### config.mk
export PLATFORM = ihp-sg13g2
export DESIGN_NAME = param_updown_counter
export DESIGN_NICKNAME = d
export VERILOG_FILES = /design/src/rtl/param_updown_counter.sv
export SDC_FILE = /design/constraint.sdc
export NUM_CORES = 1
export LEC_CHECK = 0
export ABC_AREA = 1
export ABC_CLOCK_PERIOD_IN_PS = 1200
export BUFFER_PORTS_ARGS = -buffer_cell sg13g2_buf_4
export CORE_MARGIN = 24
export CORE_UTILIZATION = 25
export CTS_BUF_LIST = sg13g2_buf_8
export CTS_CLUSTER_DIAMETER = 80
export DETAILED_ROUTE_END_ITERATION = 10
export PLACE_DENSITY = 0.46
export REMOVE_ABC_BUFFERS = 1
export SYNTH_ARGS = -nofsm -noshare
export SYNTH_HDL_FRONTEND = slang
export SYNTH_SLANG_ARGS = --single-unit
### constraint.sdc
create_clock -name clk -period 1.2 [get_ports clk]
set_clock_uncertainty 0.2 [all_clocks]
set_input_delay 0 -clock clk [delete_from_list [all_inputs] [get_ports clk]]
set_output_delay 0 -clock clk [all_outputs]
set_load 0.01 [all_outputs]
### src/rtl/param_updown_counter.sv
// Purpose : parametrised up/down counter with modulus, wrap/saturate, variable step,
//           parallel load, prescaled enable and registered overflow/underflow pulses.
// Latency : count/ovf/unf update one clock after the step/load edge; at_max/at_min follow count combinationally.
// Backpress: none; every input is sampled each cycle (priority reset > load > en).
//
// Ports:
//   clk       rising-edge clock
//   reset     synchronous active-high reset (clears count, prescaler, flags)
//   en        count enable, advances the prescaler
//   up_down   1 = up, 0 = down; only looked at on step cycles
//   step      step magnitude, 0..MAX_VAL
//   load      synchronous parallel load of load_val (clamped to MAX_VAL)
//   load_val  value to load
//   count     current count (registered)
//   at_max    count == MAX_VAL
//   at_min    count == 0
//   ovf       one-cycle pulse: an up step crossed MAX_VAL
//   unf       one-cycle pulse: a down step crossed 0
module param_updown_counter #(
   parameter int WIDTH    = 8,
   parameter int MAX_VAL  = 2**WIDTH-1,
   parameter int SATURATE = 0,
   parameter int PRESCALE = 1
) (
   input  logic             clk,
   input  logic             reset,
   input  logic             en,
   input  logic             up_down,
   input  logic [WIDTH-1:0] step,
   input  logic             load,
   input  logic [WIDTH-1:0] load_val,
   output logic [WIDTH-1:0] count,
   output logic             at_max,
   output logic             at_min,
   output logic             ovf,
   output logic             unf
);

   // Prescaler needs at least one bit even when PRESCALE == 1 (it then stays at 0).
   localparam int                PW      = (PRESCALE > 1) ? $clog2(PRESCALE) : 1;
   localparam logic [PW-1:0]     PS_LAST = PW'(PRESCALE - 1);
   localparam logic [PW-1:0]     PS_ONE  = PW'(1);

   // Arithmetic is carried one bit wider than the count so sums never overflow.
   localparam logic [WIDTH:0]    MAX_X   = (WIDTH+1)'(MAX_VAL);
   localparam logic [WIDTH:0]    MOD_X   = (WIDTH+1)'(MAX_VAL + 1);
   localparam logic [WIDTH-1:0]  MAX_W   = WIDTH'(MAX_VAL);

   logic [WIDTH-1:0] r_count;
   logic [PW-1:0]    r_presc;
   logic             r_ovf;
   logic             r_unf;

   logic [WIDTH:0]   w_cnt_x;
   logic [WIDTH:0]   w_step_x;
   logic [WIDTH:0]   w_sum_x;
   logic [WIDTH-1:0] w_load_clamped;
   logic             w_step_cyc;
   logic [WIDTH-1:0] w_nxt;
   logic             w_ovf_nxt;
   logic             w_unf_nxt;

   assign w_cnt_x        = {1'b0, r_count};
   assign w_step_x       = {1'b0, step};
   assign w_sum_x        = w_cnt_x + w_step_x;
   assign w_load_clamped = ({1'b0, load_val} > MAX_X) ? MAX_W : load_val;
   assign w_step_cyc     = en && (r_presc == PS_LAST);

   // Next count and flag values for a step cycle.
   always_comb begin
      w_nxt     = r_count;
      w_ovf_nxt = 1'b0;
      w_unf_nxt = 1'b0;
      if (up_down) begin
         if (w_sum_x <= MAX_X) begin
            w_nxt = WIDTH'(w_sum_x);
         end else if (SATURATE != 0) begin
            w_nxt     = MAX_W;
            // Already pinned at the top: no new crossing to report.
            w_ovf_nxt = (r_count != MAX_W);
         end else begin
            w_nxt     = WIDTH'(w_sum_x - MOD_X);
            w_ovf_nxt = 1'b1;
         end
      end else begin
         if (w_step_x <= w_cnt_x) begin
            w_nxt = WIDTH'(w_cnt_x - w_step_x);
         end else if (SATURATE != 0) begin
            w_nxt     = '0;
            w_unf_nxt = (r_count != '0);
         end else begin
            // count + modulus - step stays within WIDTH+1 bits and below the modulus.
            w_nxt     = WIDTH'(w_cnt_x + MOD_X - w_step_x);
            w_unf_nxt = 1'b1;
         end
      end
   end

   always_ff @(posedge clk) begin
      if (reset) begin
         r_count <= '0;
         r_presc <= '0;
         r_ovf   <= 1'b0;
         r_unf   <= 1'b0;
      end else if (load) begin
         r_count <= w_load_clamped;
         r_presc <= '0;
         r_ovf   <= 1'b0;
         r_unf   <= 1'b0;
      end else if (w_step_cyc) begin
         r_count <= w_nxt;
         r_presc <= '0;
         r_ovf   <= w_ovf_nxt;
         r_unf   <= w_unf_nxt;
      end else begin
         if (en) begin
            r_presc <= r_presc + PS_ONE;
         end
         // Flags are single-cycle pulses; any non-step cycle clears them.
         r_ovf <= 1'b0;
         r_unf <= 1'b0;
      end
   end

   assign count  = r_count;
   assign at_max = (r_count == MAX_W);
   assign at_min = (r_count == '0);
   assign ovf    = r_ovf;
   assign unf    = r_unf;

endmodule

==> reports/results.tsv, run 1 <==
stage	metric	value	unit
grt	global route overflow	0	
layout	Area Overhead vs Synth	64.1	%
critical_path	CP max stage cell	dfrbpq_2	
die	Ports	33	
clock_network	Sink Count	11	
min_path	hold_sp	up_down	
grt	first-pass GRT wire length	7.41	mm
layout	Ant. Diodes	0	
critical_path	CP Launch Type	register	
route	DR pass1 iterations	4	
clock_network	CTS tree	done	
synth	Mapped Cells	151	
power	P_leak	0.248	uW
power	peak supply drop	0.0216	V
route	Via density	4.86	
route	Routed WL	4.64	mm
clock_network	Worst-path clk slew	0.03	ns
die	core area	0.00663	mm2
min_path	sink of the worst hold path	count[7]	
power	pwr dens	407	mW/mm2
timing	pins over their fanout limit	0	
critical_path	largest delay contributor family on the critical path	simple AND/OR/NAND/NOR gates	
die	Die Outline Area	0.0174	mm2
route	Post-route DRC	0	
clock_network	clock latency on the worst-skew pair	0.13	ns
critical_path	R2R depth	17	
critical_path	Crit Path Class	reg2reg	
placed_design	HPWL Detailed	3.89	mm
timing	hold slack	0.0113	ns
die	# rows	21	
placed_design	Final GP Congestion	0.523	
timing	setup ws final	-0.213	ns
min_path	Hold WC Path Type	in2reg	
synth	Synth Register Bits	11	
timing	f_max	0.708	GHz
critical_path	type of destination of the critical path	register	
timing	RSZ-0062 raised after global routing	yes	
grt	gr usage total	3.71	%
timing	slew at the pin with the worst max-slew slack	0.164	ns
critical_path	CP Cell Sequence	xnor2_1 -> nand2_2 -> nand2_2 -> nand2_2 -> nand2_2 -> nand2_2 -> nand2_2 -> nand2_2 -> nand2_2 -> nand2_2 -> nand2_2 -> nand2_2 -> nand3_1 -> nand2_1 -> nand2_1 -> nand3_1 -> nand2_1	
timing	slew margin rel.	93.4	%
timing	endpoints failing setup	7	
synth	synthesized cell area	0.00175	mm2
timing	final slew viol count	0	
clock_network	CTS buffer count	3	
critical_path	FF-to-FF End	count[7]	
critical_path	crit path DAT	1.22	ns
critical_path	CP max stage delay	0.21	ns
timing	minimum clock period	1.41	ns
route	via count	1209	
clock_network	clk buf depth	2	
grt	antenna violations before repair	0	
clock_network	H-tree depth	1	
synth	Synth cell types	21	
outcome	failing checks	setup timing	
placed_design	port bufs	32	
job	Max Cap Viol	0	
grt	pin count of the biggest net entering global routing	9	
clock_network	clk root buf	buf_8	
route	initial drt markers	38	
timing	Tcrit/Tclk final	118	%
route	Antenna Violating Nets Remaining	0	
route	drt wl/cell	18.6	um
die	# Taps	0	
outcome	outcome	finished, violations left	
critical_path	Buf/Inv on CP	0	
critical_path	Crit Path Max Fanout	6	
placed_design	dpl ws	-0.240	ns
critical_path	worst r2r src	count[1]	
timing	Fin. Hold Viols	0	
synth	Seq/Total Area, Yosys	30.7	%
min_path	Hold Path Depth	5	
die	Initial Utilization	26.5	%
synth	Mean Syn Cell Area	11.6	um2
synth	Ys Warns	1	
layout	fin nets	271	
critical_path	FF-to-FF setup slack	-0.21	ns
critical_path	Worst EP required	1.01	ns
grt	vias in the first global route	1272	
die	Vert. Die Dim	132	um
layout	share of cells above drive strength 1	22.5	%
critical_path	cell mode on critical path	nand2_2	
die	die width	132	um
[placed cells by master, fill, tap and decap left out, drive strengths merged]
cell type	n
a21oi	11
a22oi	7
and2	2
buf	76
dfrbpq	11
dlygate4sd3	13
inv	21
nand2	35
nand2b	8
nand3	11
nand3b	2
nand4	2
nor2	15
nor2b	5
nor3	1
nor4	4
o21ai	9
tiehi	11
xnor2	4
xor2	1
[report_power, final]
part           total, uW  switching, uW  internal (uW)
Clock                288            101            187
Sequential           542           15.3            526
Combinational        343            158            185
[through the flow]
step | std cells | util, % | TNS (ns) | power, uW | cell area [um2]
6_report | 249 | 43.4 | -1.08 | 1170 | 2880
3_5_place_dp | 225 | 37.8 | -1.13 | 846 | 2510
3_3_place_gp | 225 | 37.8 | -1.04 | 845 | 2510
4_1_cts | 247 | 43.1 | -0.922 | 1180 | 2860
2_1_floorplan | 159 | - | -0.727 | 697 | 1800
5_1_grt | 249 | 43.4 | -1.80 | 1240 | 2880
[worst reg2reg max path, stage delays in order (launching register included)]
cell and delay [ns]:
dfrbpq_2 0.21, xnor2_1 0.12, nand2_2 0.07, nand2_2 0.04
nand2_2 0.05, nand2_2 0.04, nand2_2 0.05, nand2_2 0.04
nand2_2 0.05, nand2_2 0.03, nand2_2 0.06, nand2_2 0.04
nand2_2 0.05, nand3_1 0.05, nand2_1 0.05, nand2_1 0.04
nand3_1 0.06, nand2_1 0.04
[area by class of cell]
cell class                 count  area, um2
clock buffer                   3       70.8
multi-input combinational    117       1090
tie                           11       79.8
clock inverter                 1       5.44
fill                         457       3750
timing repair buffer          86        978
inverter                      20        109
sequential                    11        543
[layer usage]
layer | wire length, um | global-route usage, % | vias to the layer above
Metal3 | 2090 | 6.43 | 12
Metal2 | 2470 | 8.65 | 507
Metal1 | - | - | 690
Metal5 | 0 | 0 | -
Metal4 | 83 | 0 | 0
[sequential cells by signal (all words and copies together) (netlist names)]
| name | cells |
|---|---|
| count | 8 |
| unf | 1 |
| r_presc | 1 |
| ovf | 1 |
[Yosys cell counts (all sizes together)]
| master | count | area [um2] |
|---|---|---|
| a22oi | 7 | 75.9 |
| inv | 20 | 109 |
| tiehi | 1 | 7.26 |
| o21ai | 9 | 81.6 |
| a21oi | 11 | 99.8 |
| nor3 | 1 | 9.07 |
| xnor2 | 4 | 58.1 |
| nand4 | 2 | 21.8 |
| dfrbpq | 11 | 539 |
| nand2 | 35 | 294 |
| and2 | 2 | 18.1 |
| nand3 | 11 | 99.8 |
| xor2 | 1 | 14.5 |
| nand2b | 8 | 72.6 |
| nor2b | 5 | 45.4 |
| nand3b | 2 | 25.4 |
| nor2 | 15 | 109 |
| buf | 2 | 30.8 |
| nor4 | 4 | 43.5 |
[cell families after synthesis]
logic type | Yosys count | share of synthesized area [%]
other | 1 | 0.414
XOR/XNOR | 5 | 4.14
buffers and inverters | 22 | 7.96
AO/OA/AOI/OAI | 27 | 14.7
flip-flops | 11 | 30.7
AND/OR/NAND/NOR | 85 | 42.1
[timing repair]
action                                 4_1_cts  5_1_grt
setup buffers                                4        4
hold buffers                                14        0
setup endpoints to repair                    7       10
endpoints found under the hold margin       11        0
gates resized for setup                      5        4
pin swaps                                    3        6
[worst max-delay path by stage]
stage	from	depth (start not counted)	end
finish	count[1]	17	count[7]
global route	count[1]	17	count[7]
CTS	count[1]	17	count[7]
detailed placement	count[1]	17	count[7]
global placement	count[1]	17	count[7]
floorplan	count[1]	17	count[7]
No activity file was read; power rests on OpenSTA's default activity.
==> inputs of run 2 (changes only) <==
--- a/config.mk
+++ b/config.mk
@@ -9,10 +9,10 @@
 export ABC_CLOCK_PERIOD_IN_PS = 1200
 export BUFFER_PORTS_ARGS = -buffer_cell sg13g2_buf_4
-export CORE_MARGIN = 24
-export CORE_UTILIZATION = 25
+export CORE_AREA = 24 24 87 90
 export CTS_BUF_LIST = sg13g2_buf_8
 export CTS_CLUSTER_DIAMETER = 80
 export DETAILED_ROUTE_END_ITERATION = 10
-export PLACE_DENSITY = 0.46
+export DIE_AREA = 0 0 111 114
+export PLACE_DENSITY = 0.74
 export REMOVE_ABC_BUFFERS = 1
 export SYNTH_ARGS = -nofsm -noshare
==> constraint.sdc (replaced) <==
create_clock -name clk -period 1.2 [get_ports clk]
set_clock_uncertainty 0.2 [all_clocks]
set_input_delay 0.24 -clock clk [delete_from_list [all_inputs] [get_ports clk]]
set_output_delay 0.24 -clock clk [all_outputs]
set_load 0.01 [all_outputs]
==> reports/results.tsv, run 2 (same netlist as run 1, synthesis figures left out) <==
stage	metric	value	unit
layout	Area Overhead vs Synth	57.1	%
outcome	failing checks	setup timing	
grt	pin count of the biggest net entering global routing	9	
timing	Setup Total Neg Slack	-1.07	ns
power	peak supply drop	0.00642	V
grt	first-pass GRT wire length	7.43	mm
route	via count	1247	
timing	pins over their fanout limit	0	
grt	antenna violations before repair	0	
timing	slew margin rel.	93.7	%
clock_network	H-tree depth	1	
critical_path	Crit Path Class	reg2reg	
clock_network	hold buffers post-CTS	0	
grt	global route overflow	0	
timing	RSZ-0062 raised after global routing	yes	
critical_path	largest delay contributor family on the critical path	simple AND/OR/NAND/NOR gates	
critical_path	Worst EP required	1.00	ns
route	initial drt markers	116	
layout	fin nets	259	
timing	final slew viol count	0	
die	Die Outline Area	0.0127	mm2
clock_network	clk root buf	buf_8	
clock_network	clk buf depth	2	
layout	share of cells above drive strength 1	28.7	%
timing	slew at the pin with the worst max-slew slack	0.158	ns
grt	vias in the first global route	1223	
power	sw frac	24.2	%
power	Int Power	894	uW
critical_path	crit path DAT	1.24	ns
critical_path	CP max stage cell	dfrbpq_2	
power	Logic pwr share	29.0	%
grt	gr usage total	5.41	%
placed_design	Placement Cell Area	0.00255	mm2
die	# Taps	0	
critical_path	type of destination of the critical path	register	
min_path	Hold WC Path Type	in2reg	
clock_network	CTS buffer count	3	
route	Routed WL	4.67	mm
power	pwr dens	428	mW/mm2
critical_path	CP max stage delay	0.21	ns
layout	Finished Cell Area	0.00276	mm2
die	Vert. Die Dim	114	um
route	drt wl/cell	19.7	um
timing	setup ws final	-0.237	ns
power	P_leak	0.0874	uW
die	Initial Utilization	46.1	%
die	core area	0.00380	mm2
critical_path	Buf/Inv on CP	0	
clock_network	clock latency on the worst-skew pair	0.13	ns
outcome	outcome	finished, violations left	
placed_design	port bufs	32	
layout	fillers	189	
timing	Fin. Hold Viols	0	
layout	commonest cells after routing, fill and taps aside	buf_1, buf_4, nand2_1	
critical_path	Crit Path Max Fanout	6	
route	Via density	5.26	
clock_network	Worst-path clk slew	0.03	ns
power	part of the power in registers	46.3	%
timing	Tcrit/Tclk final	120	%
job	Max Cap Viol	0	
die	die width	111	um
placed_design	Final GP Congestion	0.504	
placed_design	dpl ws	-0.324	ns
die	# rows	16	
clock_network	CTS tree	done	
critical_path	CP Launch Type	register	
layout	Ant. Diodes	0	
timing	hold slack	0.0540	ns
timing	endpoints failing setup	9	
die	Ports	33	
critical_path	cell mode on critical path	nand2_2	
timing	minimum clock period	1.44	ns
route	Post-route DRC	0	
power	Clock Power Share	24.7	%
layout	commonest non-fill, non-tap cell in the layout	buf_1	
layout	Largest register FFs	8	
clock_network	Sink Count	11	
power	Psw	285	uW
placed_design	HPWL Detailed	3.70	mm
route	DR pass1 iterations	4	
critical_path	CP Cell Sequence	xnor2_1 -> nand2_2 -> nand2_2 -> nand2_2 -> nand2_2 -> nand2_2 -> nand2_2 -> nand2_2 -> nand2_2 -> nand2_2 -> nand3_1 -> a21oi_1 -> nand3b_1 -> a21oi_1	
timing	f_max	0.696	GHz
route	Antenna Violating Nets Remaining	0	
-- run 2: path summary, 6_finish.rpt --
path            start        to  slack, ns  cells past startpoint
max          count[1]  count[6]      -0.24                     14
min                en   r_presc       0.05                      2
max reg2reg  count[1]  count[6]      -0.24                     14
min reg2reg   r_presc   r_presc       0.08                      2
-- run 2: power by group through the flow --
stage | logic, uW | clock network (uW) | registers [uW]
2_1_floorplan | 145 | 0 | 552
3_3_place_gp | 301 | 0 | 543
3_5_place_dp | 306 | 0 | 544
4_1_cts | 334 | 297 | 546
5_1_grt | 379 | 316 | 548
6_report | 342 | 291 | 546
-- run 2: timing repair --
action	4_1_cts	5_1_grt
gates cloned	0	0
gates resized for setup	17	5
pin swaps	7	10
endpoints found under the setup margin	10	10
setup buffers	8	3
-- run 2: stage by stage --
| stage | total power [uW] | instances | util [%] |
|---|---|---|---|
| 6_report | 1180 | 237 | 72.5 |
| 5_1_grt | 1240 | 237 | 72.5 |
| 4_1_cts | 1180 | 237 | 72.0 |
| 2_1_floorplan | 697 | 159 | - |
| 3_3_place_gp | 844 | 229 | 66.9 |
| 3_5_place_dp | 850 | 229 | 66.9 |
-- run 2: worst reg2reg max path, stage by stage, from the launching register on --
cell and delay [ns]:
dfrbpq_2 0.21, xnor2_1 0.12, nand2_2 0.06, nand2_2 0.05
nand2_2 0.06, nand2_2 0.04, nand2_2 0.04, nand2_2 0.04
nand2_2 0.05, nand2_2 0.03, nand2_2 0.06, nand3_1 0.05
a21oi_1 0.07, nand3b_1 0.13, a21oi_1 0.09
-- run 2: final cells by class --
class | instances | area [um2] | share of cell area (%)
timing repair buffer | 74 | 815 | 29.6
clock buffer | 3 | 70.8 | 2.57
clock inverter | 1 | 5.44 | 0.197
inverter | 20 | 111 | 4.02
multi-input combinational | 117 | 1120 | 40.8
tie | 11 | 79.8 | 2.90
sequential | 11 | 550 | 19.9
-- run 2: layer usage --
layer	global-route usage, %	vias up	share of wire, %	wire [um]
Metal5	0	-	0	0
Metal4	0	0	5.1	239
Metal3	7.53	41	39	1820
Metal2	15.2	541	56	2600
Metal1	-	665	-	-
==> inputs of run 3 (changes only) <==
CORE_AREA = unset   (was 24 24 87 90)
CORE_MARGIN = 24   (was unset)
CORE_UTILIZATION = 26   (was unset)
DIE_AREA = unset   (was 0 0 111 114)
PLACE_DENSITY = 0.47   (was 0.74)
==> reports/results.tsv, run 3 (same netlist as run 1, synthesis figures left out) <==
stage	metric	value	unit
outcome	outcome	finished, violations left	
outcome	failing checks	setup timing	
timing	RSZ-0062 raised after global routing	yes	
die	# rows	21	
grt	vias in the first global route	1226	
critical_path	type of destination of the critical path	register	
timing	final slew viol count	0	
power	pwr dens	426	mW/mm2
placed_design	HPWL Detailed	3.89	mm
timing	slew margin rel.	92.8	%
critical_path	CP max stage delay	0.21	ns
clock_network	Sink Count	11	
critical_path	CP Launch Type	register	
grt	antenna violations before repair	0	
clock_network	CTS tree	done	
critical_path	Buf/Inv on CP	0	
clock_network	clk root buf	buf_8	
layout	Largest register FFs	8	
die	Die Outline Area	0.0169	mm2
job	Max Cap Viol	0	
critical_path	Worst EP required	1.01	ns
min_path	Hold WC Path Type	in2reg	
critical_path	Crit Path Class	reg2reg	
clock_network	Worst-path clk slew	0.03	ns
power	Logic pwr share	28.5	%
power	sw frac	24.2	%
power	Tot Pwr	1180	uW
route	Via density	4.77	
timing	minimum clock period	1.43	ns
route	drt wl/cell	19.2	um
layout	register area	550	um2
die	Ports	33	
timing	pins over their fanout limit	0	
layout	Area Overhead vs Synth	58.1	%
power	part of the power in registers	46.3	%
layout	fin nets	261	
timing	Fin. Hold Viols	0	
route	initial drt markers	24	
route	DR pass1 iterations	4	
power	Psw	286	uW
grt	first-pass GRT wire length	7.58	mm
timing	slew at the pin with the worst max-slew slack	0.181	ns
layout	area of the multi-input gates	0.00113	mm2
placed_design	Final GP Congestion	0.505	
die	# Taps	0	
die	core area	0.00652	mm2
layout	fillers	439	
route	Post-route DRC	0	
timing	Setup Total Neg Slack	-1.04	ns
critical_path	CP max stage cell	dfrbpq_2	
layout	commonest non-fill, non-tap cell in the layout	buf_1	
power	peak supply drop	0.00340	V
critical_path	CP Cell Sequence	xnor2_1 -> nand2_2 -> nand2_2 -> nand2_2 -> nand2_2 -> nand2_2 -> nand2_2 -> nand2_2 -> nand2_2 -> nand2_2 -> nand3_1 -> a21oi_1 -> nand3b_1 -> a21oi_1	
placed_design	dpl ws	-0.334	ns
power	P_leak	0.247	uW
route	Antenna Violating Nets Remaining	0	
grt	gr usage total	3.92	%
critical_path	largest delay contributor family on the critical path	simple AND/OR/NAND/NOR gates	
die	die width	130	um
die	Vert. Die Dim	130	um
power	Int Power	894	uW
grt	pin count of the biggest net entering global routing	9	
critical_path	crit path DAT	1.24	ns
critical_path	cell mode on critical path	nand2_2	
clock_network	clock latency on the worst-skew pair	0.13	ns
route	via count	1139	
clock_network	hold buffers post-CTS	0	
clock_network	clk buf depth	2	
layout	commonest cells after routing, fill and taps aside	buf_1, buf_4, nand2_1	
die	Initial Utilization	26.9	%
clock_network	CTS buffer count	3	
timing	f_max	0.700	GHz
grt	global route overflow	0	
layout	Ant. Diodes	0	
route	Routed WL	4.60	mm
power	Clock Power Share	25.2	%
critical_path	Crit Path Max Fanout	6	
timing	Tcrit/Tclk final	119	%
timing	setup ws final	-0.229	ns
timing	endpoints failing setup	9	
clock_network	H-tree depth	1	
layout	share of cells above drive strength 1	29.7	%
placed_design	port bufs	32	
==> run 3: changes by cell type in the layout (fill, tap and decap cells not counted), sizes merged <==
cell / delta
buf: +2
==> run 3: area by class of cell <==
class	count	area share, %
Multi-Input combinational cell	117	40.7
Timing Repair Buffer	76	29.9
Tie cell	11	2.88
Clock buffer	3	2.55
Sequential cell	11	19.8
Clock inverter	1	0.196
Inverter	20	3.92
==> run 3: repair_timing <==
item                                   4_1_cts  5_1_grt
gates resized for setup                     10       11
setup endpoints to repair                    9       11
setup buffers                               11        2
pin swaps                                   10        9
endpoints found under the hold margin        0        0
==> run 3: path summary, 6_finish.rpt <==
| check | startpoint | end | slack (ns) | depth (start not counted) |
|---|---|---|---|---|
| max | count[1] | count[6] | -0.23 | 14 |
| min | en | r_presc | 0.05 | 2 |
| max reg2reg | count[1] | count[6] | -0.23 | 14 |
| min reg2reg | r_presc | r_presc | 0.07 | 2 |
==> run 3: routing by layer <==
metal   wire [um]  up-vias  part of all wire, %  global-route usage, %
Metal3       2140        6                   46                   6.54
Metal2       2450      463                   53                   9.45
Metal5          0        -                    0                      0
Metal4         16        0                 0.35                      0
Metal1          -      670                    -                      -
==> run 3: worst reg2reg max path, stage by stage (launching register included) <==
cell	delay [ns]
dfrbpq_2	0.21
xnor2_1	0.12
nand2_2	0.07
nand2_2	0.04
nand2_2	0.05
nand2_2	0.04
nand2_2	0.05
nand2_2	0.04
nand2_2	0.05
nand2_2	0.04
nand2_2	0.05
nand3_1	0.05
a21oi_1	0.07
nand3b_1	0.14
a21oi_1	0.09
==> run 3: through the flow <==
step / cells / area (um2) / util, % / hold WS, ns
floorplan: 159 / 1800 / - / 0.0527
global placement: 231 / 2570 / 39.4 / 0.0700
detailed placement: 231 / 2570 / 39.4 / 0.0650
CTS: 245 / 2770 / 42.4 / 0.0461
global route: 239 / 2770 / 42.6 / 0.0493
finish: 239 / 2770 / 42.6 / 0.0502
==> run 3: power groups by stage <==
stage	clock (uW)	sequential [uW]	combinational [uW]
floorplan	0	552	145
global placement	0	546	309
detailed placement	0	546	310
CTS	314	545	337
global route	326	550	379
finish	297	547	337
